The PDK used here is IHP SG13G2 with a modified .lib file: the timing, capacitance and power values were changed, while the .lef, .gds and wire RC files are unchanged. All results below are for the modified .lib, and differ from what the original PDK gives.

## config.mk

```make
export PLATFORM = ihp-sg13g2
export DESIGN_NAME = axi_rd_arbiter
export DESIGN_NICKNAME = d
export VERILOG_FILES = /design/src/rtl/axi_rd_arbiter.sv
export SDC_FILE = /design/constraint.sdc
export NUM_CORES = 1
export LEC_CHECK = 0
export CAP_MARGIN = 40
export CORE_UTILIZATION = 62
export CTS_CLUSTER_DIAMETER = 30
export DETAILED_ROUTE_END_ITERATION = 8
export DONT_BUFFER_PORTS = 1
export LIB_FILES = /design/modified/sg13g2_stdcell_typ_1p20V_25C.lib
export PLACE_DENSITY = 0.8
export SLEW_MARGIN = 30
export SYNTH_ARGS = -nofsm -noshare
export SYNTH_HDL_FRONTEND = slang
export SYNTH_SLANG_ARGS = --single-unit
export TNS_END_PERCENT = 100
```

## constraint.sdc

```tcl
create_clock -name clk -period 1.6 [get_ports clk]
set_clock_uncertainty 0.1 [all_clocks]
set_input_delay 0.08 -clock clk [delete_from_list [all_inputs] [get_ports clk]]
set_output_delay 0.08 -clock clk [all_outputs]
set_load 0.005 [all_outputs]
```

## src/rtl/axi_rd_arbiter.sv

```systemverilog
// axi_rd_arbiter: shares one AXI read port (AR/R) between m0 (instruction fetch) and m1 (vector load).
// Latency: a request seen in IDLE in cycle N puts ARVALID high in N+1; R beats are routed combinationally.
// Backpressure: ARVALID is held until ARREADY; RREADY follows the granted requester's rready.
//
// Ports:
//   clk, rst_n            clock, asynchronous active-low reset
//   m0_* / m1_*           requester AR inputs, one-cycle arready accept pulse, routed R beats
//   AR* / R*              downstream AXI read address and data channels
//   rid_err               sticky flag: a beat arrived with RID != ARID of the active transaction
//
// Build option: define AXI_RD_ARB_RR_EN for round-robin arbitration between
// simultaneous requests; left undefined, m0 has fixed priority and no
// last-grant history is kept.
module axi_rd_arbiter #(
  parameter int ADDR_W = 32,
  parameter int DATA_W = 32,
  parameter int ID_W   = 2
) (
  input  logic              clk,
  input  logic              rst_n,
  // requester 0 (instruction fetch)
  input  logic [ADDR_W-1:0] m0_araddr,
  input  logic [7:0]        m0_arlen,
  input  logic              m0_arvalid,
  output logic              m0_arready,
  output logic [DATA_W-1:0] m0_rdata,
  output logic [1:0]        m0_rresp,
  output logic              m0_rvalid,
  input  logic              m0_rready,
  // requester 1 (vector load)
  input  logic [ADDR_W-1:0] m1_araddr,
  input  logic [7:0]        m1_arlen,
  input  logic              m1_arvalid,
  output logic              m1_arready,
  output logic [DATA_W-1:0] m1_rdata,
  output logic [1:0]        m1_rresp,
  output logic              m1_rvalid,
  input  logic              m1_rready,
  // downstream AXI read port
  output logic [ADDR_W-1:0] ARADDR,
  output logic [7:0]        ARLEN,
  output logic [2:0]        ARSIZE,
  output logic [2:0]        ARPROT,
  output logic [ID_W-1:0]   ARID,
  output logic              ARVALID,
  input  logic              ARREADY,
  input  logic [DATA_W-1:0] RDATA,
  input  logic [1:0]        RRESP,
  input  logic [ID_W-1:0]   RID,
  input  logic              RVALID,
  output logic              RREADY,
  output logic              rid_err
);

  typedef enum logic [1:0] {
    S_IDLE = 2'd0,
    S_AR   = 2'd1,
    S_R    = 2'd2
  } state_t;

  state_t              state_q, state_d;
  logic [7:0]          cnt_q;
  logic                grant_q;
  logic [ADDR_W-1:0]   araddr_q;
  logic [7:0]          arlen_q;
  logic [ID_W-1:0]     arid_q;
  logic [2:0]          arprot_q;
  logic                rid_err_q;

  logic                any_req;
  logic                accept;
  logic                win;
  logic                ar_hs;
  logic                r_hs;
  logic                last_beat;

  assign any_req = m0_arvalid | m1_arvalid;
  assign accept  = (state_q == S_IDLE) && any_req;

  // Winner index; only meaningful while accept is high.
`ifdef AXI_RD_ARB_RR_EN
  logic last_grant_q;

  always_comb begin
    win = m1_arvalid;
    if (m0_arvalid && m1_arvalid) begin
      // alternate: whoever was not served last goes now
      win = ~last_grant_q;
    end
  end

  always_ff @(posedge clk or negedge rst_n) begin
    if (!rst_n) begin
      last_grant_q <= 1'b1;  // so m0 wins the first contested round
    end else if (r_hs && last_beat) begin
      last_grant_q <= grant_q;
    end
  end
`else
  always_comb begin
    win = ~m0_arvalid;  // m0 always has priority
  end
`endif

  // Accept pulse goes to the winner only, for the single IDLE cycle.
  always_comb begin
    m0_arready = 1'b0;
    m1_arready = 1'b0;
    if (accept) begin
      m0_arready = ~win;
      m1_arready = win;
    end
  end

  // Downstream AR channel straight from registers.
  assign ARVALID = (state_q == S_AR);
  assign ARADDR  = araddr_q;
  assign ARLEN   = arlen_q;
  assign ARID    = arid_q;
  assign ARPROT  = arprot_q;
  assign ARSIZE  = 3'b010;
  assign ar_hs   = ARVALID && ARREADY;

  // R channel routing; nothing leaks through outside the R state.
  always_comb begin
    RREADY    = 1'b0;
    m0_rvalid = 1'b0;
    m1_rvalid = 1'b0;
    m0_rdata  = '0;
    m1_rdata  = '0;
    m0_rresp  = 2'b00;
    m1_rresp  = 2'b00;
    if (state_q == S_R) begin
      if (grant_q) begin
        RREADY    = m1_rready;
        m1_rvalid = RVALID;
        m1_rdata  = RDATA;
        m1_rresp  = RRESP;
      end else begin
        RREADY    = m0_rready;
        m0_rvalid = RVALID;
        m0_rdata  = RDATA;
        m0_rresp  = RRESP;
      end
    end
  end

  assign r_hs      = (state_q == S_R) && RVALID && RREADY;
  assign last_beat = (cnt_q == 8'd0);
  assign rid_err   = rid_err_q;

  // Next-state logic.
  always_comb begin
    state_d = state_q;
    case (state_q)
      S_IDLE: begin
        if (any_req) state_d = S_AR;
      end
      S_AR: begin
        if (ar_hs) state_d = S_R;
      end
      S_R: begin
        if (r_hs && last_beat) state_d = S_IDLE;
      end
      default: state_d = S_IDLE;
    endcase
  end

  always_ff @(posedge clk or negedge rst_n) begin
    if (!rst_n) begin
      state_q <= S_IDLE;
    end else begin
      state_q <= state_d;
    end
  end

  // Request capture, beat counting and ID checking.
  always_ff @(posedge clk or negedge rst_n) begin
    if (!rst_n) begin
      cnt_q     <= 8'd0;
      grant_q   <= 1'b0;
      araddr_q  <= '0;
      arlen_q   <= 8'd0;
      arid_q    <= '0;
      arprot_q  <= 3'b000;
      rid_err_q <= 1'b0;
    end else begin
      if (accept) begin
        grant_q  <= win;
        araddr_q <= win ? m1_araddr : m0_araddr;
        arlen_q  <= win ? m1_arlen  : m0_arlen;
        arid_q   <= ID_W'(win);
        arprot_q <= win ? 3'b000 : 3'b100;  // m0 traffic is instruction fetch
      end
      if (ar_hs) begin
        cnt_q <= arlen_q;
      end
      if (r_hs) begin
        if (!last_beat) cnt_q <= cnt_q - 8'd1;
        // mismatched beat is still delivered and counted, only flagged
        if (RID != arid_q) rid_err_q <= 1'b1;
      end
    end
  end

endmodule
```

## ihp-sg13g2_excerpts/config.mk

```make
# From ihp-sg13g2/config.mk (excerpt)
# A value set with ?= is a default, which the design's own settings replace.
export DONT_USE_CELLS += \
sg13g2_lgcp_1 \
sg13g2_sighold \
sg13g2_slgcp_1 \
sg13g2_dfrbp_2
export MIN_ROUTING_LAYER    ?= Metal2
export MAX_ROUTING_LAYER    ?= Metal5
```

## ihp-sg13g2_excerpts/tech.lef

```lef
# From ihp-sg13g2/lef/sg13g2_tech.lef (excerpt)
LAYER Metal1
  TYPE ROUTING ;
  DIRECTION HORIZONTAL ;
  PITCH 0.42 ;
  WIDTH 0.16 ;
END Metal1
LAYER Metal2
  TYPE ROUTING ;
  DIRECTION VERTICAL ;
  PITCH 0.48 ;
  WIDTH 0.20 ;
END Metal2
LAYER Metal3
  TYPE ROUTING ;
  DIRECTION HORIZONTAL ;
  PITCH 0.42 ;
  WIDTH 0.20 ;
END Metal3
LAYER Metal4
  TYPE ROUTING ;
  DIRECTION VERTICAL ;
  PITCH 0.48 ;
  WIDTH 0.20 ;
END Metal4
LAYER Metal5
  TYPE ROUTING ;
  DIRECTION HORIZONTAL ;
  PITCH 0.42 ;
  WIDTH 0.20 ;
END Metal5
# From ihp-sg13g2/lef/sg13g2_stdcell.lef (excerpt)
SITE CoreSite
  CLASS CORE ;
  SIZE 0.48 BY 3.78 ;
END CoreSite
```

## ihp-sg13g2_excerpts/setRC.tcl

```tcl
# From ihp-sg13g2/setRC.tcl (excerpt)
# Resistance in kohm and capacitance in pF, per um of wire. Final timing uses extracted values instead.
set_layer_rc -layer Metal2 -resistance 2.53519E-03 -capacitance 1.69121E-04
set_layer_rc -layer Metal3 -resistance 1.54329E-03 -capacitance 1.82832E-04
set_layer_rc -layer Metal4 -resistance 6.31424E-04 -capacitance 1.66454E-04
set_layer_rc -layer Metal5 -resistance 6.84051E-04 -capacitance 8.57431E-05
set_wire_rc -signal -resistance 2.07259E-03 -capacitance 1.73072E-04
set_wire_rc -clock -resistance 2.48603E-03 -capacitance 1.44812E-04
```

## ihp-sg13g2_excerpts/modified/cells.lib

```liberty
/* modified .lib: these are not the original PDK's values */
/* An excerpt, not the whole library; the values are the modified ones that the flow read. It holds,
   for a selection of cell families, the type with the most total area after synthesis of the first
   run. Some cells of the worst setup path after synthesis of the first run are included. Delay
   tables are given for some arcs of that path, cut to the rows and columns near its slews and
   loads. Where several tables fit an arc's edges, the slowest sets its delay; tables that set no
   delay on this path are left out. Further tables are examples, with their first few index points
   only. Everything else is left out. */
/* /design/modified/sg13g2_stdcell_typ_1p20V_25C.lib (modified) */
library (sg13g2_stdcell_typ_1p20V_25C) {
  delay_model : table_lookup;
  capacitive_load_unit (1,pf);
  leakage_power_unit : "1pW";
  time_unit : "1ns";
  voltage_unit : "1V";
  nom_voltage : 1.2;
  power_lut_template (POWER_7x7ds1) {
    variable_1 : input_transition_time;
    variable_2 : total_output_net_capacitance;
  }
  lu_table_template (TIMING_DELAY_7x7ds1) {
    variable_1 : input_net_transition;
    variable_2 : total_output_net_capacitance;
  }
  power_lut_template (passive_POWER_7x1ds1) {
    variable_1 : input_transition_time;
  }
  cell (sg13g2_a21oi_1) {
    area : 9.072;
    cell_leakage_power : 147.675;
    pin (Y) {
      direction : "output";
      function : "!((A1*A2)+B1)";
      timing () {
        related_pin : "A1";
        timing_sense : negative_unate;
        timing_type : combinational;
        cell_rise (TIMING_DELAY_7x7ds1) {
          index_1 ("0.0186, 0.0966, 0.174");
          index_2 ("0.001, 0.0234, 0.039");
          values ( \
            "0.0384664, 0.146536, 0.220364", \
            "0.0595712, 0.173153, 0.247328", \
            "0.071124, 0.195531, 0.270649" \
          );
        }
      }
      internal_power () {
        related_pin : "B1";
        rise_power (POWER_7x7ds1) {
          index_1 ("0.0186, 0.0966, 0.174");
          index_2 ("0.001, 0.0234, 0.039");
          values ( \
            "0.00163154, 0.00195706, 0.00192703", \
            "0.00158829, 0.00177601, 0.00181095", \
            "0.00170033, 0.00172032, 0.0017636" \
          );
        }
      }
    }
    pin (A1) {
      direction : "input";
      capacitance : 0.00277281;
      rise_capacitance : 0.00274705;
      fall_capacitance : 0.00279857;
    }
    pin (A2) {
      direction : "input";
      capacitance : 0.00280553;
      rise_capacitance : 0.00284815;
      fall_capacitance : 0.00276291;
    }
    pin (B1) {
      direction : "input";
      capacitance : 0.00264803;
      rise_capacitance : 0.0027129;
      fall_capacitance : 0.00258317;
    }
  }
  cell (sg13g2_and2_1) {
    area : 9.072;
    cell_leakage_power : 205.039;
    pin (X) {
      direction : "output";
      function : "(A*B)";
      internal_power () {
        related_pin : "B";
        rise_power (POWER_7x7ds1) {
          index_1 ("0.0186, 0.0966");
          index_2 ("0.001, 0.0234");
          values ( \
            "0.00985339, 0.0103609", \
            "0.00954252, 0.00999682" \
          );
        }
      }
    }
    pin (A) {
      direction : "input";
      capacitance : 0.00200862;
      rise_capacitance : 0.00201005;
      fall_capacitance : 0.00200718;
    }
    pin (B) {
      direction : "input";
      capacitance : 0.00200353;
      rise_capacitance : 0.00204571;
      fall_capacitance : 0.00196136;
    }
  }
  cell (sg13g2_and4_1) {
    area : 14.5152;
    pin (X) {
      direction : "output";
      function : "(A*B*C*D)";
      timing () {
        related_pin : "C";
        timing_sense : positive_unate;
        timing_type : combinational;
        cell_rise (TIMING_DELAY_7x7ds1) {
          index_1 ("0.0186, 0.0966");
          index_2 ("0.001, 0.0234");
          values ( \
            "0.149245, 0.240781", \
            "0.180384, 0.272238" \
          );
        }
      }
    }
    pin (A) {
      direction : "input";
      capacitance : 0.00187212;
      rise_capacitance : 0.00186156;
      fall_capacitance : 0.00188268;
    }
    pin (B) {
      direction : "input";
      capacitance : 0.00197167;
      rise_capacitance : 0.00199891;
      fall_capacitance : 0.00194443;
    }
    pin (C) {
      direction : "input";
      capacitance : 0.00196804;
      rise_capacitance : 0.00200263;
      fall_capacitance : 0.00193345;
    }
    pin (D) {
      direction : "input";
      capacitance : 0.00197433;
      rise_capacitance : 0.00201637;
      fall_capacitance : 0.00193228;
    }
  }
  cell (sg13g2_buf_1) {
    area : 7.2576;
    cell_leakage_power : 195.261;
    pin (X) {
      direction : "output";
      function : "A";
    }
    pin (A) {
      direction : "input";
      capacitance : 0.00219549;
      rise_capacitance : 0.00222395;
      fall_capacitance : 0.00216703;
    }
  }
  cell (sg13g2_buf_2) {
    area : 9.072;
    pin (X) {
      direction : "output";
      function : "A";
      timing () {
        related_pin : "A";
        timing_sense : positive_unate;
        timing_type : combinational;
        cell_fall (TIMING_DELAY_7x7ds1) {
          index_1 ("0.0186, 0.0966");
          index_2 ("0.001, 0.0468, 0.078");
          values ( \
            "0.0592163, 0.118891, 0.152975", \
            "0.0944088, 0.155345, 0.189511" \
          );
        }
      }
    }
    pin (A) {
      direction : "input";
      capacitance : 0.00254068;
      rise_capacitance : 0.00258311;
      fall_capacitance : 0.00249825;
    }
  }
  cell (sg13g2_dfrbpq_1) {
    area : 48.9888;
    cell_leakage_power : 857.667;
    pin (Q) {
      direction : "output";
      function : "IQ";
      timing () {
        related_pin : "CLK";
        timing_sense : non_unate;
        timing_type : rising_edge;
        cell_rise (TIMING_DELAY_7x7ds1) {
          index_1 ("0.0186, 0.0966, 0.174");
          index_2 ("0.0234, 0.039, 0.0648");
          values ( \
            "0.175029, 0.209249, 0.266026", \
            "0.205165, 0.239476, 0.29597", \
            "0.225348, 0.25965, 0.316136" \
          );
        }
      }
    }
    pin (CLK) {
      direction : "input";
      capacitance : 0.00196647;
      rise_capacitance : 0.00210824;
      fall_capacitance : 0.00180108;
      internal_power () {
        rise_power (passive_POWER_7x1ds1) {
          index_1 ("0.0186, 0.0966, 0.174");
          values ( \
            "0.00972118, 0.00938124, 0.00940447" \
          );
        }
      }
    }
    pin (D) {
      direction : "input";
      capacitance : 0.00100793;
      rise_capacitance : 0.00100077;
      fall_capacitance : 0.0010151;
    }
    pin (RESET_B) {
      direction : "input";
      capacitance : 0.00361153;
      rise_capacitance : 0.00361858;
      fall_capacitance : 0.00360565;
    }
    ff (IQ,IQN) {
      clear : "RESET_B'";
      clocked_on : "CLK";
      next_state : "D";
    }
  }
  cell (sg13g2_inv_1) {
    area : 5.4432;
    cell_leakage_power : 112.776;
    pin (Y) {
      direction : "output";
      function : "!(A)";
      timing () {
        related_pin : "A";
        timing_sense : negative_unate;
        timing_type : combinational;
        cell_rise (TIMING_DELAY_7x7ds1) {
          index_1 ("0.0186, 0.0966, 0.174");
          index_2 ("0.001, 0.0234, 0.039");
          values ( \
            "0.0217986, 0.0899907, 0.135825", \
            "0.0422234, 0.135022, 0.182683", \
            "0.0524269, 0.170692, 0.223911" \
          );
        }
      }
    }
    pin (A) {
      direction : "input";
      capacitance : 0.00209324;
      rise_capacitance : 0.00213102;
      fall_capacitance : 0.00205547;
    }
  }
  cell (sg13g2_mux2_1) {
    area : 18.144;
    cell_leakage_power : 426.166;
    pin (X) {
      direction : "output";
      function : "(!S*A0)+(S*A1)";
      timing () {
        related_pin : "S";
        timing_sense : negative_unate;
        timing_type : combinational;
        when : "(A0 * !A1)";
        cell_fall (TIMING_DELAY_7x7ds1) {
          index_1 ("0.0186, 0.0966");
          index_2 ("0.001, 0.0234");
          values ( \
            "0.196822, 0.290651", \
            "0.244229, 0.337956" \
          );
        }
      }
    }
    pin (A0) {
      direction : "input";
      capacitance : 0.00283616;
      rise_capacitance : 0.00287947;
      fall_capacitance : 0.00279284;
    }
    pin (A1) {
      direction : "input";
      capacitance : 0.0029423;
      rise_capacitance : 0.00298544;
      fall_capacitance : 0.00289917;
    }
    pin (S) {
      direction : "input";
      capacitance : 0.00515132;
      rise_capacitance : 0.00519852;
      fall_capacitance : 0.00510411;
    }
  }
  cell (sg13g2_nand2_1) {
    area : 7.2576;
    cell_leakage_power : 142.18;
    pin (Y) {
      direction : "output";
      function : "!(A*B)";
    }
    pin (A) {
      direction : "input";
      capacitance : 0.00219331;
      rise_capacitance : 0.00222501;
      fall_capacitance : 0.00216161;
    }
    pin (B) {
      direction : "input";
      capacitance : 0.00226337;
      rise_capacitance : 0.00235298;
      fall_capacitance : 0.00217375;
    }
  }
  cell (sg13g2_nand3b_1) {
    area : 12.7008;
    pin (Y) {
      direction : "output";
      function : "!(!A_N*B*C)";
      timing () {
        related_pin : "B";
        timing_sense : negative_unate;
        timing_type : combinational;
        cell_rise (TIMING_DELAY_7x7ds1) {
          index_1 ("0.0186, 0.0966");
          index_2 ("0.001, 0.0234, 0.039");
          values ( \
            "0.0431811, 0.138003, 0.202264", \
            "0.0844151, 0.202184, 0.268161" \
          );
        }
      }
    }
    pin (A_N) {
      direction : "input";
      capacitance : 0.00168915;
      rise_capacitance : 0.00171192;
      fall_capacitance : 0.00166637;
    }
    pin (B) {
      direction : "input";
      capacitance : 0.00225955;
      rise_capacitance : 0.00233988;
      fall_capacitance : 0.00217921;
    }
    pin (C) {
      direction : "input";
      capacitance : 0.00227228;
      rise_capacitance : 0.00236447;
      fall_capacitance : 0.00218008;
    }
  }
  cell (sg13g2_nor2b_1) {
    area : 9.072;
    cell_leakage_power : 218.833;
    pin (Y) {
      direction : "output";
      function : "!(A+!B_N)";
      timing () {
        related_pin : "B_N";
        timing_sense : positive_unate;
        timing_type : combinational;
        cell_fall (TIMING_DELAY_7x7ds1) {
          index_1 ("0.0186, 0.0966, 0.174");
          index_2 ("0.001, 0.0234");
          values ( \
            "0.0548037, 0.105015", \
            "0.0858611, 0.13717", \
            "0.10514, 0.157362" \
          );
        }
      }
    }
    pin (A) {
      direction : "input";
      capacitance : 0.00289425;
      rise_capacitance : 0.00296741;
      fall_capacitance : 0.00282108;
    }
    pin (B_N) {
      direction : "input";
      capacitance : 0.00224327;
      rise_capacitance : 0.00227317;
      fall_capacitance : 0.00221338;
    }
  }
  cell (sg13g2_o21ai_1) {
    area : 9.072;
    cell_leakage_power : 131.706;
    pin (Y) {
      direction : "output";
      function : "!((A1+A2)*B1)";
      timing () {
        related_pin : "A1";
        timing_sense : negative_unate;
        timing_type : combinational;
        cell_rise (TIMING_DELAY_7x7ds1) {
          index_1 ("0.0186, 0.0966, 0.174");
          index_2 ("0.001, 0.0234, 0.039");
          values ( \
            "0.0601573, 0.201264, 0.297886", \
            "0.0858135, 0.230429, 0.327305", \
            "0.102496, 0.255389, 0.352619" \
          );
        }
      }
    }
    pin (A1) {
      direction : "input";
      capacitance : 0.00269724;
      rise_capacitance : 0.00277134;
      fall_capacitance : 0.00262314;
    }
    pin (A2) {
      direction : "input";
      capacitance : 0.00267248;
      rise_capacitance : 0.00282203;
      fall_capacitance : 0.00252293;
    }
    pin (B1) {
      direction : "input";
      capacitance : 0.0025677;
      rise_capacitance : 0.0026397;
      fall_capacitance : 0.00249571;
    }
  }
  cell (sg13g2_or3_1) {
    area : 12.7008;
    cell_leakage_power : 103.635;
    pin (X) {
      direction : "output";
      function : "(A+B+C)";
      timing () {
        related_pin : "A";
        timing_sense : positive_unate;
        timing_type : combinational;
        cell_rise (TIMING_DELAY_7x7ds1) {
          index_1 ("0.0186, 0.0966");
          index_2 ("0.001, 0.0234");
          values ( \
            "0.0522907, 0.10708", \
            "0.085408, 0.140516" \
          );
        }
      }
    }
    pin (A) {
      direction : "input";
      capacitance : 0.00207538;
      rise_capacitance : 0.00208385;
      fall_capacitance : 0.00206693;
    }
    pin (B) {
      direction : "input";
      capacitance : 0.0020221;
      rise_capacitance : 0.0020515;
      fall_capacitance : 0.0019927;
    }
    pin (C) {
      direction : "input";
      capacitance : 0.00192246;
      rise_capacitance : 0.00199951;
      fall_capacitance : 0.00184542;
    }
  }
  cell (sg13g2_tiehi) {
    area : 7.2576;
    cell_leakage_power : 76.0666;
    pin (L_HI) {
      direction : "output";
      function : "1";
    }
  }
  cell (sg13g2_xnor2_1) {
    area : 14.5152;
    cell_leakage_power : 171.395;
    pin (Y) {
      direction : "output";
      function : "!(A^B)";
      timing () {
        related_pin : "A";
        timing_sense : non_unate;
        timing_type : combinational;
        cell_rise (TIMING_DELAY_7x7ds1) {
          index_1 ("0.0186, 0.0966, 0.174");
          index_2 ("0.001, 0.0234, 0.039");
          values ( \
            "0.0467806, 0.160317, 0.237658", \
            "0.0704665, 0.187981, 0.265636", \
            "0.0851806, 0.211876, 0.290201" \
          );
        }
      }
    }
    pin (A) {
      direction : "input";
      capacitance : 0.00511583;
      rise_capacitance : 0.00514603;
      fall_capacitance : 0.00508563;
    }
    pin (B) {
      direction : "input";
      capacitance : 0.00463036;
      rise_capacitance : 0.00464975;
      fall_capacitance : 0.00461098;
    }
  }
}
```

# results with the modified .lib
The excerpt's cells in the synthesized netlist of the first run
cells by type
  library cell                   number  area of all instances (um^2)
  dfrbpq_1                       53      2,596.4
  a21oi_1                        81      734.8
  and2_1                         75      680.4
  nor2b_1                        43      390.1
  buf_1                          31      225.0
  nand2_1                        9       65.3
  nand3b_1                       4       50.8
  o21ai_1                        5       45.4
  inv_1                          7       38.1
  mux2_1                         2       36.3
  or3_1                          2       25.4
  buf_2                          2       18.1
  and4_1                         1       14.5
  xnor2_1                        1       14.5
  tiehi                          1       7.3
  types not in the excerpt (14)  79      694.8
  all cells                      396     5,637.2

Cell delays on the worst setup path before layout of the first run
Ideal clock, no wire load.

start of the path
  kind = reg2reg
  launch clock arrival = 0.0000 ns

arc by arc
  library cell  timing arc  edges         slew at the input (ns)  fanout  load capacitance (pF)  cell delay (ns)  output arrival (ns)
  dfrbpq_1      CLK to Q    rise to rise  0.0000                  8       0.0270                 0.1757           0.1757
  mux2_1        S to X      rise to fall  0.0928                  2       0.0044                 0.2563           0.4320
  nor2b_1       B_N to Y    fall to fall  0.0551                  2       0.0047                 0.0778           0.5097
  buf_2         A to X      fall to fall  0.0306                  10      0.0250                 0.0959           0.6056
  nand3b_1      B to Y      fall to rise  0.0491                  1       0.0020                 0.0640           0.6696
  and4_1        C to X      rise to rise  0.0671                  1       0.0010                 0.1686           0.8382

end of the path
  arrival = 0.8382 ns
  data required time = 1.4049 ns
  slack = 0.5666 ns

# results with the modified .lib
==> qor.yml, run 1 <==
yosys:
  ys_ff_latch: 53
  yosys_warnings: 1
  synth.distinct_cells: 29
  syn_area_sq_mm: 0.005637
  yosysSeqAreaShare_pct: 46.06
  ys.flop_type: "dfrbpq_1"
  syn_area_per_cell_sq_um: 14.24
  syn_inst: 396
critical_path:
  critical_path_class: "flop to primary output"
  worst-path-max-fanout: 8
  cp_data_required_time_ns: 1.42
  r2r_start: "state_q[0]"
  cp-start-kind: "flop"
  rrSetupSlack_ns: 0.25
  rr_endpoint: "ARLEN[7]"
  r2r.worst_path.cells: 6
  end_kind: "primary output"
  cp.arrival_ns: 1.28
  crit_path_start: "state_q[0]"
power:
  powerDensity_mw_per_mm2: 653.7
  power.leakage_uw: 0.2442
  irDropWorstVdd_uv: 3945
routing:
  drc: 0
  viasPerCell: 6.988
  vias: 3466
  wl_per_cell_um: 38.24
  routed_wl_um: 18970
  drtAntennaViolNets: 0
  drt-initial-drc-count: 350
  detail_route.first_pass.iterations: 4
place:
  placed_cells: 390
  post_dp_cell_area_sq_mm: 0.005617
  gp_congestion: 0.7136
  io_buffers: 0
  hpwl_um: 11500
clocking:
  htreeDepth: 3
  clkLatencyLatePin_ns: 0.22
  post_cts_resized: 0
  clkSinkCount: 53
  cts_tree: "done"
  clockBufferDepth: 2
  cts_root_buf: "buf_4"
  clk_pin_slew_ns: 0.04
  cts_buffers: 9
sta:
  tns_ns: 0
  post-route-min-period_ns: 1.461
  period_share_pct: 91.31
  rsz0062_at_grt: "false"
  slew-limit-headroom_pct: 86.79
  setup_viol: 0
  hold_viol_final: 0
  drv_fanout: 0
  worst_pin_slew_ns: 0.3313
  max_freq_ghz: 0.6845
  slew_viol_final: 0
  hold-worst-slack_ns: 0.04265
floorplan:
  dieArea_sq_mm: 0.01699
  fp-row-count: 24
  die_w_um: 130.4
  ios: 247
  coreArea_sq_mm: 0.008622
  chipHeight_um: 130.4
  start_util_pct: 65.38
  taps: 0
grt:
  grt_pass1_wl_um: 26940
  grt_pass1_vias: 3216
  grt_usage_pct: 14.42
  grt-ovfl-total: 0
  grt_max_degree: 82
  antenna_found_initial: 0
run_status:
  status: "finished, final reports clean"
final_layout:
  register_area_sq_mm: 0.002596
  drive_gt1_share_pct: 2.823
  layout_commonest_cell: "dlygate4sd3_1"
  fillers: 276
  most-common-layout-cells: "83 x dlygate4sd3_1, 81 x a21oi_1, 75 x and2_1, 53 x dfrbpq_1, 44 x nor2_1"
  synthToLayoutAreaGrowth_pct: 27.71
  layout.cells.non_filler: 496
  fin_nets: 619
  fin_area_sq_mm: 0.007200
  multiInputGateArea_sq_mm: 0.002731
  antennaDiodeCount: 0
hold_path:
  whs_endpoint: "cnt_q[0]"
  whs_path_depth: 2
  hold_path.class: "input pin to flop"
  worstHoldStart: "ARREADY"
job:
  maxCapViolations: 0
-- state kept, by name, summed over array words and instances, names as in the netlist --
register / flops
cnt_q: 8
ARADDR: 32
rid_err: 1
grant_q: 1
ARPROT: 1
ARLEN: 8
state_q: 2
-- repair_timing --
item / in CTS / in global routing
setup buffers: 0 / 1
hold endpoints to repair: 98 / 0
endpoints found under the setup margin: 0 / 8
hold buffers: 83 / 0
-- cells in the mapped netlist, drive strengths merged, types with 2 or more instances --
cell type	n	area, sq um
a21o	3	38.10
nand2	9	65.32
nor4	3	32.66
or3	2	25.40
inv	7	38.10
nand3	5	45.36
buf	34	257.6
a21oi	81	734.8
o21ai	5	45.36
a221oi	4	58.06
nor2b	43	390.1
nor3	3	27.22
nand3b	4	50.80
mux2	2	36.29
and2	75	680.4
dfrbpq	53	2596
a22oi	3	32.55
nor2	46	341.1
nand2b	7	63.50
-- critical path, stage by stage, from the launching register on --
cell,delay (ns)
dfrbpq_1,0.16
nand2b_1,0.21
nor2_2,0.11
buf_8,0.09
buf_8,0.07
buf_1,0.11
buf_1,0.15
and2_1,0.15
-- routing by layer --
| metal | routed length [um] | up-vias | part of all wire (%) | GRT usage (%) |
|---|---|---|---|---|
| Metal5 | 36 | - | 0.19 | 0 |
| Metal4 | 1874 | 6 | 9.9 | 1.315 |
| Metal3 | 7755 | 227 | 41 | 20.17 |
| Metal2 | 9303 | 1693 | 49 | 38.81 |
| Metal1 | - | 1540 | - | - |
-- cell families (layout without fill, tap and decap cells) --
group	after synthesis	after routing	synth area share, %
AO/OA/AOI/OAI	96	96	16.12
XOR/XNOR	2	2	0.5150
buffers and inverters	41	137	5.246
flip-flops	53	53	46.06
multiplexers	2	2	0.6437
other	2	6	0.2575
AND/OR/NAND/NOR	200	200	31.16
-- per-stage QoR --
| stage | power [uW] | util [%] | setup WS, ns |
|---|---|---|---|
| floorplan | 3480 | - | 0.5667 |
| global placement | 3850 | 65.15 | 0.3926 |
| detailed placement | 3902 | 65.15 | 0.3200 |
| CTS | 4495 | 82.58 | 0.08120 |
| global route | 4953 | 83.50 | 0.02441 |
| finish | 4706 | 83.50 | 0.1391 |
-- power by group --
group	switching [uW]	total, uW	internal [uW]
registers	426	2780	2360
clock network	257	464	207
logic	794	1460	665
total	1480	4710	3230
-- area by class of cell --
type	instances	share of cell area, %
Tie cell	6	0.6048
Multi-Input combinational cell	300	37.93
Inverter	7	0.5292
Clock inverter	3	0.2268
Timing Repair Buffer	118	22.83
Clock buffer	9	1.815
Sequential cell	53	36.06
-- worst max path at each step --
stage | depth (start not counted) | to | slack [ns]
after floorplan | 5 | cnt_q[6] | 0.57
after global placement | 7 | m0_rdata[3] | 0.39
after detailed placement | 7 | m0_rdata[2] | 0.32
after CTS | 7 | m0_rdata[2] | 0.08
after global routing | 7 | m0_rdata[3] | 0.02
final | 7 | m0_rdata[3] | 0.14
Note: power is estimated with default switching activity, not from simulation.
==> run 2, diff against run 1 <==
- SETUP_SLACK_MARGIN: not set -> 0.4
# results with the modified .lib
==> run 2 against run 1 <==
Against the previous run:
- first-iteration DRC count rose by 29%
- flip-flop and latch count did not move
- die area did not move
- combinational power rose by 29%
- sequential power barely moved
- utilization rose by 6.6 points
- clock power barely moved
- count of clock-buffer cells in the layout did not move
- cell count rose by 4.6%
- global-route usage fell by 0.24 points
- the flow now finishes with violations (fanout limit)
- worst hold slack got worse by 0.040 ns
==> qor.yml, run 2 (same netlist as run 1, synthesis figures left out) <==
sta:
  period_share_pct: 83.22  # -8.1 points
  hold_viol_final: 0  # unchanged
  max_freq_ghz: 0.7510  # +9.7%
  slew_viol_final: 0  # unchanged
  setup_viol: 0  # unchanged
  drv_fanout: 1  # +1
  tns_ns: 0  # unchanged
  worst_pin_slew_ns: 0.2534  # -0.07788 ns
  hold-worst-slack_ns: 0.003055  # -0.03959 ns
  rsz0062_at_grt: "true"
  post-route-min-period_ns: 1.332  # -0.1294 ns
  slew-limit-headroom_pct: 89.89  # +3.1 points
power:
  p_seq_share_pct: 54.4  # -4.7 points
  switching_share_pct: 31.54  # +0.14 points
  netSwitchingPower_uw: 1619  # +9.6%
  powerDensity_mw_per_mm2: 660.6  # +1.1%
  power.leakage_uw: 0.2326  # -4.7%
  irDropWorstVdd_uv: 6364  # +61%
  internal-power_uw: 3515  # +8.9%
  pwr-share-clk_pct: 9.0  # -0.9 points
  finalPower_uw: 5135  # +9.1%
  pwr-share-comb_pct: 36.6  # +5.6 points
final_layout:
  largest_reg_flops: 32  # unchanged
  register_area_sq_mm: 0.002600  # +0.14%
  synthToLayoutAreaGrowth_pct: 37.88
  final_util_pct: 90.15  # +6.6 points
  most-common-layout-cells: "83 x dlygate4sd3_1, 81 x a21oi_1, 70 x and2_1, 51 x dfrbpq_1, 44 x nor2_1"
  fillers: 224  # -19%
  layout_commonest_cell: "dlygate4sd3_1"
  multiInputGateArea_sq_mm: 0.002760  # +1.1%
  fin_nets: 642  # +3.7%
  drive_gt1_share_pct: 10.02  # +7.2 points
  antennaDiodeCount: 0  # unchanged
grt:
  antenna_found_initial: 0  # unchanged
  grt-ovfl-total: 0  # unchanged
  grt_usage_pct: 14.18  # -0.24 points
  grt_max_degree: 82  # unchanged
  grt_pass1_wl_um: 26680  # -0.99%
  grt_pass1_vias: 3227  # +0.34%
routing:
  routed_wl_um: 21040  # +11%
  detail_route.first_pass.iterations: 4  # unchanged
  vias: 3728  # +7.6%
  drt-initial-drc-count: 452  # +29%
  wl_per_cell_um: 40.54  # +6.0%
  drc: 0  # unchanged
  drtAntennaViolNets: 0  # unchanged
  viasPerCell: 7.183  # +2.8%
critical_path:
  end_kind: "flop"
  worst-path-max-fanout: 8  # unchanged
  critical_path_class: "flop to flop"
  cp-start-kind: "flop"
  cp.arrival_ns: 1.35  # +0.07 ns
  cp_data_required_time_ns: 1.61  # +0.19 ns
clocking:
  htreeDepth: 3  # unchanged
  clockBufferDepth: 2  # unchanged
  cts_root_buf: "buf_4"
  cts_buffers: 9  # unchanged
  cts_tree: "done"
  clkSinkCount: 53  # unchanged
  clkLatencyLatePin_ns: 0.21  # about the same
  clk_pin_slew_ns: 0.04  # about the same
floorplan:
  start_util_pct: 65.38  # unchanged
  chipHeight_um: 130.4  # unchanged
  coreArea_sq_mm: 0.008622  # unchanged
  fp-row-count: 24  # unchanged
  die_w_um: 130.4  # unchanged
  taps: 0  # unchanged
  ios: 247  # unchanged
  dieArea_sq_mm: 0.01699  # unchanged
run_status:
  status: "complete, but fails checks"
  violations: "fanout limit"
place:
  hpwl_um: 11500  # unchanged
  io_buffers: 0  # unchanged
  gp_congestion: 0.7136  # unchanged
job:
  maxCapViolations: 0  # unchanged
hold_path:
  hold_path.class: "input pin to flop"
run 2: cell count changes in the layout (fill, tap and decap cells not counted), sizes merged:
| cell | delta |
|---|---|
| buf | +23 |
run 2: area by class of cell:
class,instances,area share [%]
clock inverters,3,0.2101
clock buffers,9,1.681
multi-input cells,300,35.50
inverters,7,0.5135
tie cells,6,0.5602
repair buffers,141,28.08
flip-flops and latches,53,33.45
run 2: worst max-delay path, cell delays in order, from the launching register on:
cell	delay (ns)
dfrbpq_2	0.15
buf_1	0.06
buf_2	0.08
nor2_1	0.18
nor2b_2	0.20
buf_2	0.15
buf_1	0.18
nor2_1	0.07
a21oi_1	0.07
run 2: worst paths after layout:
path,cells after the start,endpoint,start,slack [ns]
setup / recovery,8,ARADDR[21],state_q[0],0.27
hold / removal,2,cnt_q[0],ARREADY,0.003
setup reg to reg,8,ARADDR[21],state_q[0],0.27
hold reg to reg,2,ARADDR[16],ARADDR[16],0.17
max in group asynchronous,2,cnt_q[1],rst_n,0.98
min in group asynchronous,2,ARADDR[27],rst_n,0.37
run 2: what timing repair did:
action,4_1_cts,5_1_grt
setup buffers,17,16
endpoints found under the setup margin,47,107
hold endpoints to repair,98,53
resized for setup,23,32
pin swaps,18,37
hold buffers,82,2
run 2: per-stage QoR:
step | instance area, sq um | setup WS, ns | instances
after floorplan | 5666 | 0.5667 | 400
after CTS | 7406 | 0.3875 | 501
final | 7773 | 0.2684 | 519
after global placement | 5617 | 0.3926 | 390
after global routing | 7773 | 0.1962 | 519
after detailed placement | 5617 | 0.3200 | 390
run 2: layer usage:
layer   routed length, um  track usage [%]  part of all wire [%]
Metal5                 78                0                  0.37
Metal4               2455            1.124                    12
Metal3               8209            19.70                    39
Metal2              10290            38.53                    49
run 2: power groups by stage:
stage / Combinational (uW) / Clock, uW / Sequential (uW)
floorplan: 889 / 0 / 2590
global placement: 1080 / 0 / 2770
detailed placement: 1140 / 0 / 2770
CTS: 1460 / 442 / 2760
global route: 2020 / 503 / 2850
finish: 1880 / 461 / 2790
==> run 3, diff against run 2 <==
- clock period: 1.6 -> 1.37 ns (I/O delays scaled with it)
# results with the modified .lib
==> run 3 against run 2 <==
Against the previous run:
- the run still ends with fanout limit unresolved
- largest power group unchanged
- global-route usage is 0.58 points lower
- die area stayed put
- critical path type unchanged
- sequential share of layout area is 0.055 points lower
- worst hold slack better by 0.072 ns
- critical endpoint is now state_q[1]
==> qor.yml, run 3 (same netlist as run 1, synthesis figures left out) <==
sta:
  post-route-min-period_ns: 1.210  # -0.1220 ns
  drv_fanout: 1  # unchanged
  hold-worst-slack_ns: 0.07553  # +0.07247 ns
  slew-limit-headroom_pct: 91.10  # +1.2 points
  hold_viol_final: 0  # unchanged
  slew_viol_final: 0  # unchanged
  period_share_pct: 88.28  # +5.1 points
  rsz0062_at_grt: "true"
  setup_viol: 0  # unchanged
  max_freq_ghz: 0.8268  # +10%
  tns_ns: 0  # unchanged
  worst_pin_slew_ns: 0.2231  # -0.03035 ns
floorplan:
  ios: 247  # unchanged
  taps: 0  # unchanged
  dieArea_sq_mm: 0.01699  # unchanged
  fp-row-count: 24  # unchanged
  die_w_um: 130.4  # unchanged
  chipHeight_um: 130.4  # unchanged
  start_util_pct: 65.38  # unchanged
  coreArea_sq_mm: 0.008622  # unchanged
routing:
  detail_route.first_pass.iterations: 5  # +1
  drc: 0  # unchanged
  wl_per_cell_um: 39.89  # -1.6%
  drtAntennaViolNets: 0  # unchanged
  vias: 3743  # +0.40%
  drt-initial-drc-count: 362  # -20%
  routed_wl_um: 20820  # -1.0%
  viasPerCell: 7.170  # -0.17%
final_layout:
  layout.cells.non_filler: 522  # +0.58%
  drive_gt1_share_pct: 11.30  # +1.3 points
  synthToLayoutAreaGrowth_pct: 38.20
  largest_reg_flops: 32  # unchanged
  most-common-layout-cells: "83 x dlygate4sd3_1, 81 x a21oi_1, 71 x and2_1, 50 x dfrbpq_1, 43 x nor2_1"
  fin_nets: 641  # -0.16%
  fin_area_sq_mm: 0.007791  # +0.23%
  layout_commonest_cell: "dlygate4sd3_1"
  antennaDiodeCount: 0  # unchanged
critical_path:
  slowest_delay_ns: 0.17  # -0.03 ns
  path_common_cell: "buf_1"
  end_kind: "flop"
  cp.arrival_ns: 1.22  # -0.13 ns
  worst-path-max-fanout: 3  # -5
  critical_path_class: "flop to flop"
  cp_cell_sequence: "nand2b_2 > buf_1 > buf_1 > buf_1 > buf_1 > buf_1 > buf_1 > buf_1 > buf_1 > buf_2 > o21ai_1"
  r2r.worst_path.cells: 11  # +3
  cp_data_required_time_ns: 1.38  # -0.23 ns
  cp-start-kind: "flop"
  cp_slowest_cell: "nand2b_2"
power:
  finalPower_uw: 5994  # +17%
  pwr-share-clk_pct: 9.6  # +0.6 points
  irDropWorstVdd_uv: 5359  # -16%
  pwr-share-comb_pct: 35.7  # -0.9 points
  netSwitchingPower_uw: 1891  # +17%
  p_seq_share_pct: 54.7  # +0.3 points
  powerDensity_mw_per_mm2: 769.3  # +16%
  switching_share_pct: 31.54  # about the same
  power.leakage_uw: 0.2302  # -1.0%
  internal-power_uw: 4103  # +17%
grt:
  grt_pass1_wl_um: 25770  # -3.4%
  grt_max_degree: 76  # -7.3%
  use_metal4_pct: 0.6577  # -0.47 points
  grt_usage_pct: 13.60  # -0.58 points
  busiest_layer: "Metal2"
  grt_pass1_vias: 3155  # -2.2%
  metal2_usage_pct: 37.46  # -1.1 points
  grt-ovfl-total: 0  # unchanged
  antenna_found_initial: 0  # unchanged
  use_metal3_pct: 18.82  # -0.88 points
place:
  io_buffers: 0  # unchanged
  placed_cells: 394  # +1.0%
  post_dp_cell_area_sq_mm: 0.005626  # +0.16%
  hpwl_um: 11360  # -1.3%
  gp_congestion: 0.7110  # -0.36%
clocking:
  cts_root_buf: "buf_4"
  cts_tree: "done"
  htreeDepth: 3  # unchanged
  clkLatencyLatePin_ns: 0.22  # about the same
  clk_pin_slew_ns: 0.05  # about the same
  clkSinkCount: 53  # unchanged
  clockBufferDepth: 2  # unchanged
  cts_buffers: 9  # unchanged
run_status:
  violations: "fanout limit"
  status: "complete, but fails checks"
hold_path:
  whs_path_depth: 4  # +2
  hold_path.class: "input pin to flop"
job:
  maxCapViolations: 0  # unchanged
==> run 3: stage by stage <==
| stage | setup WS, ns | utilization, % |
|---|---|---|
| 4_1_cts | 0.2137 | 88.15 |
| 3_5_place_dp | 0.1920 | 65.26 |
| 6_report | 0.1605 | 90.36 |
| 3_3_place_gp | 0.2469 | 65.26 |
| 5_1_grt | 0.09854 | 90.36 |
| 2_1_floorplan | 0.3790 | - |
==> run 3: per-layer routing <==
layer	share of wire (%)	routed length, um	vias up
Metal1	-	-	1578
Metal2	50	10440	1845
Metal3	39	8036	318
Metal4	11	2337	2
Metal5	0.034	7	-
==> run 3: area by class of cell <==
| class | count | area, sq um |
|---|---|---|
| clock buffer | 9 | 130.6 |
| multi-input combinational | 300 | 2783 |
| fill | 230 | 831.0 |
| inverter | 7 | 39.92 |
| sequential | 53 | 2602 |
| tie | 6 | 43.55 |
| clock inverter | 7 | 38.10 |
| timing repair buffer | 140 | 2154 |
==> run 3: what timing repair did <==
item	CTS	global route
hold buffers	82	2
gates resized for setup	41	14
cloned	0	0
setup buffers	26	2
endpoints found under the hold margin	98	53
setup endpoints to repair	120	126
pin swaps	58	25
==> run 3: power groups by stage <==
stage / registers (uW) / logic, uW / clock network (uW)
global placement: 3230 / 1260 / 0
CTS: 3240 / 1790 / 547
floorplan: 3030 / 1040 / 0
detailed placement: 3240 / 1330 / 0
global route: 3340 / 2300 / 623
finish: 3280 / 2140 / 577
==> run 3: worst paths after layout <==
path / startpoint / end / slack (ns)
max: state_q[0] / state_q[1] / 0.16
min: m1_arvalid / ARADDR[9] / 0.08
max reg2reg: state_q[0] / state_q[1] / 0.16
min reg2reg: ARADDR[6] / ARADDR[6] / 0.17
max in group asynchronous: rst_n / ARADDR[20] / 0.76
min in group asynchronous: rst_n / ARADDR[25] / 0.37
==> run 3: worst max-delay path: cells and delay by family (launching register included) <==
kind                   cells  cell delay, ns
DFF                        1            0.15
buffers and inverters      9            0.61
and+or+nand+nor            1            0.17
AOI/OAI and AO/OA          1            0.09
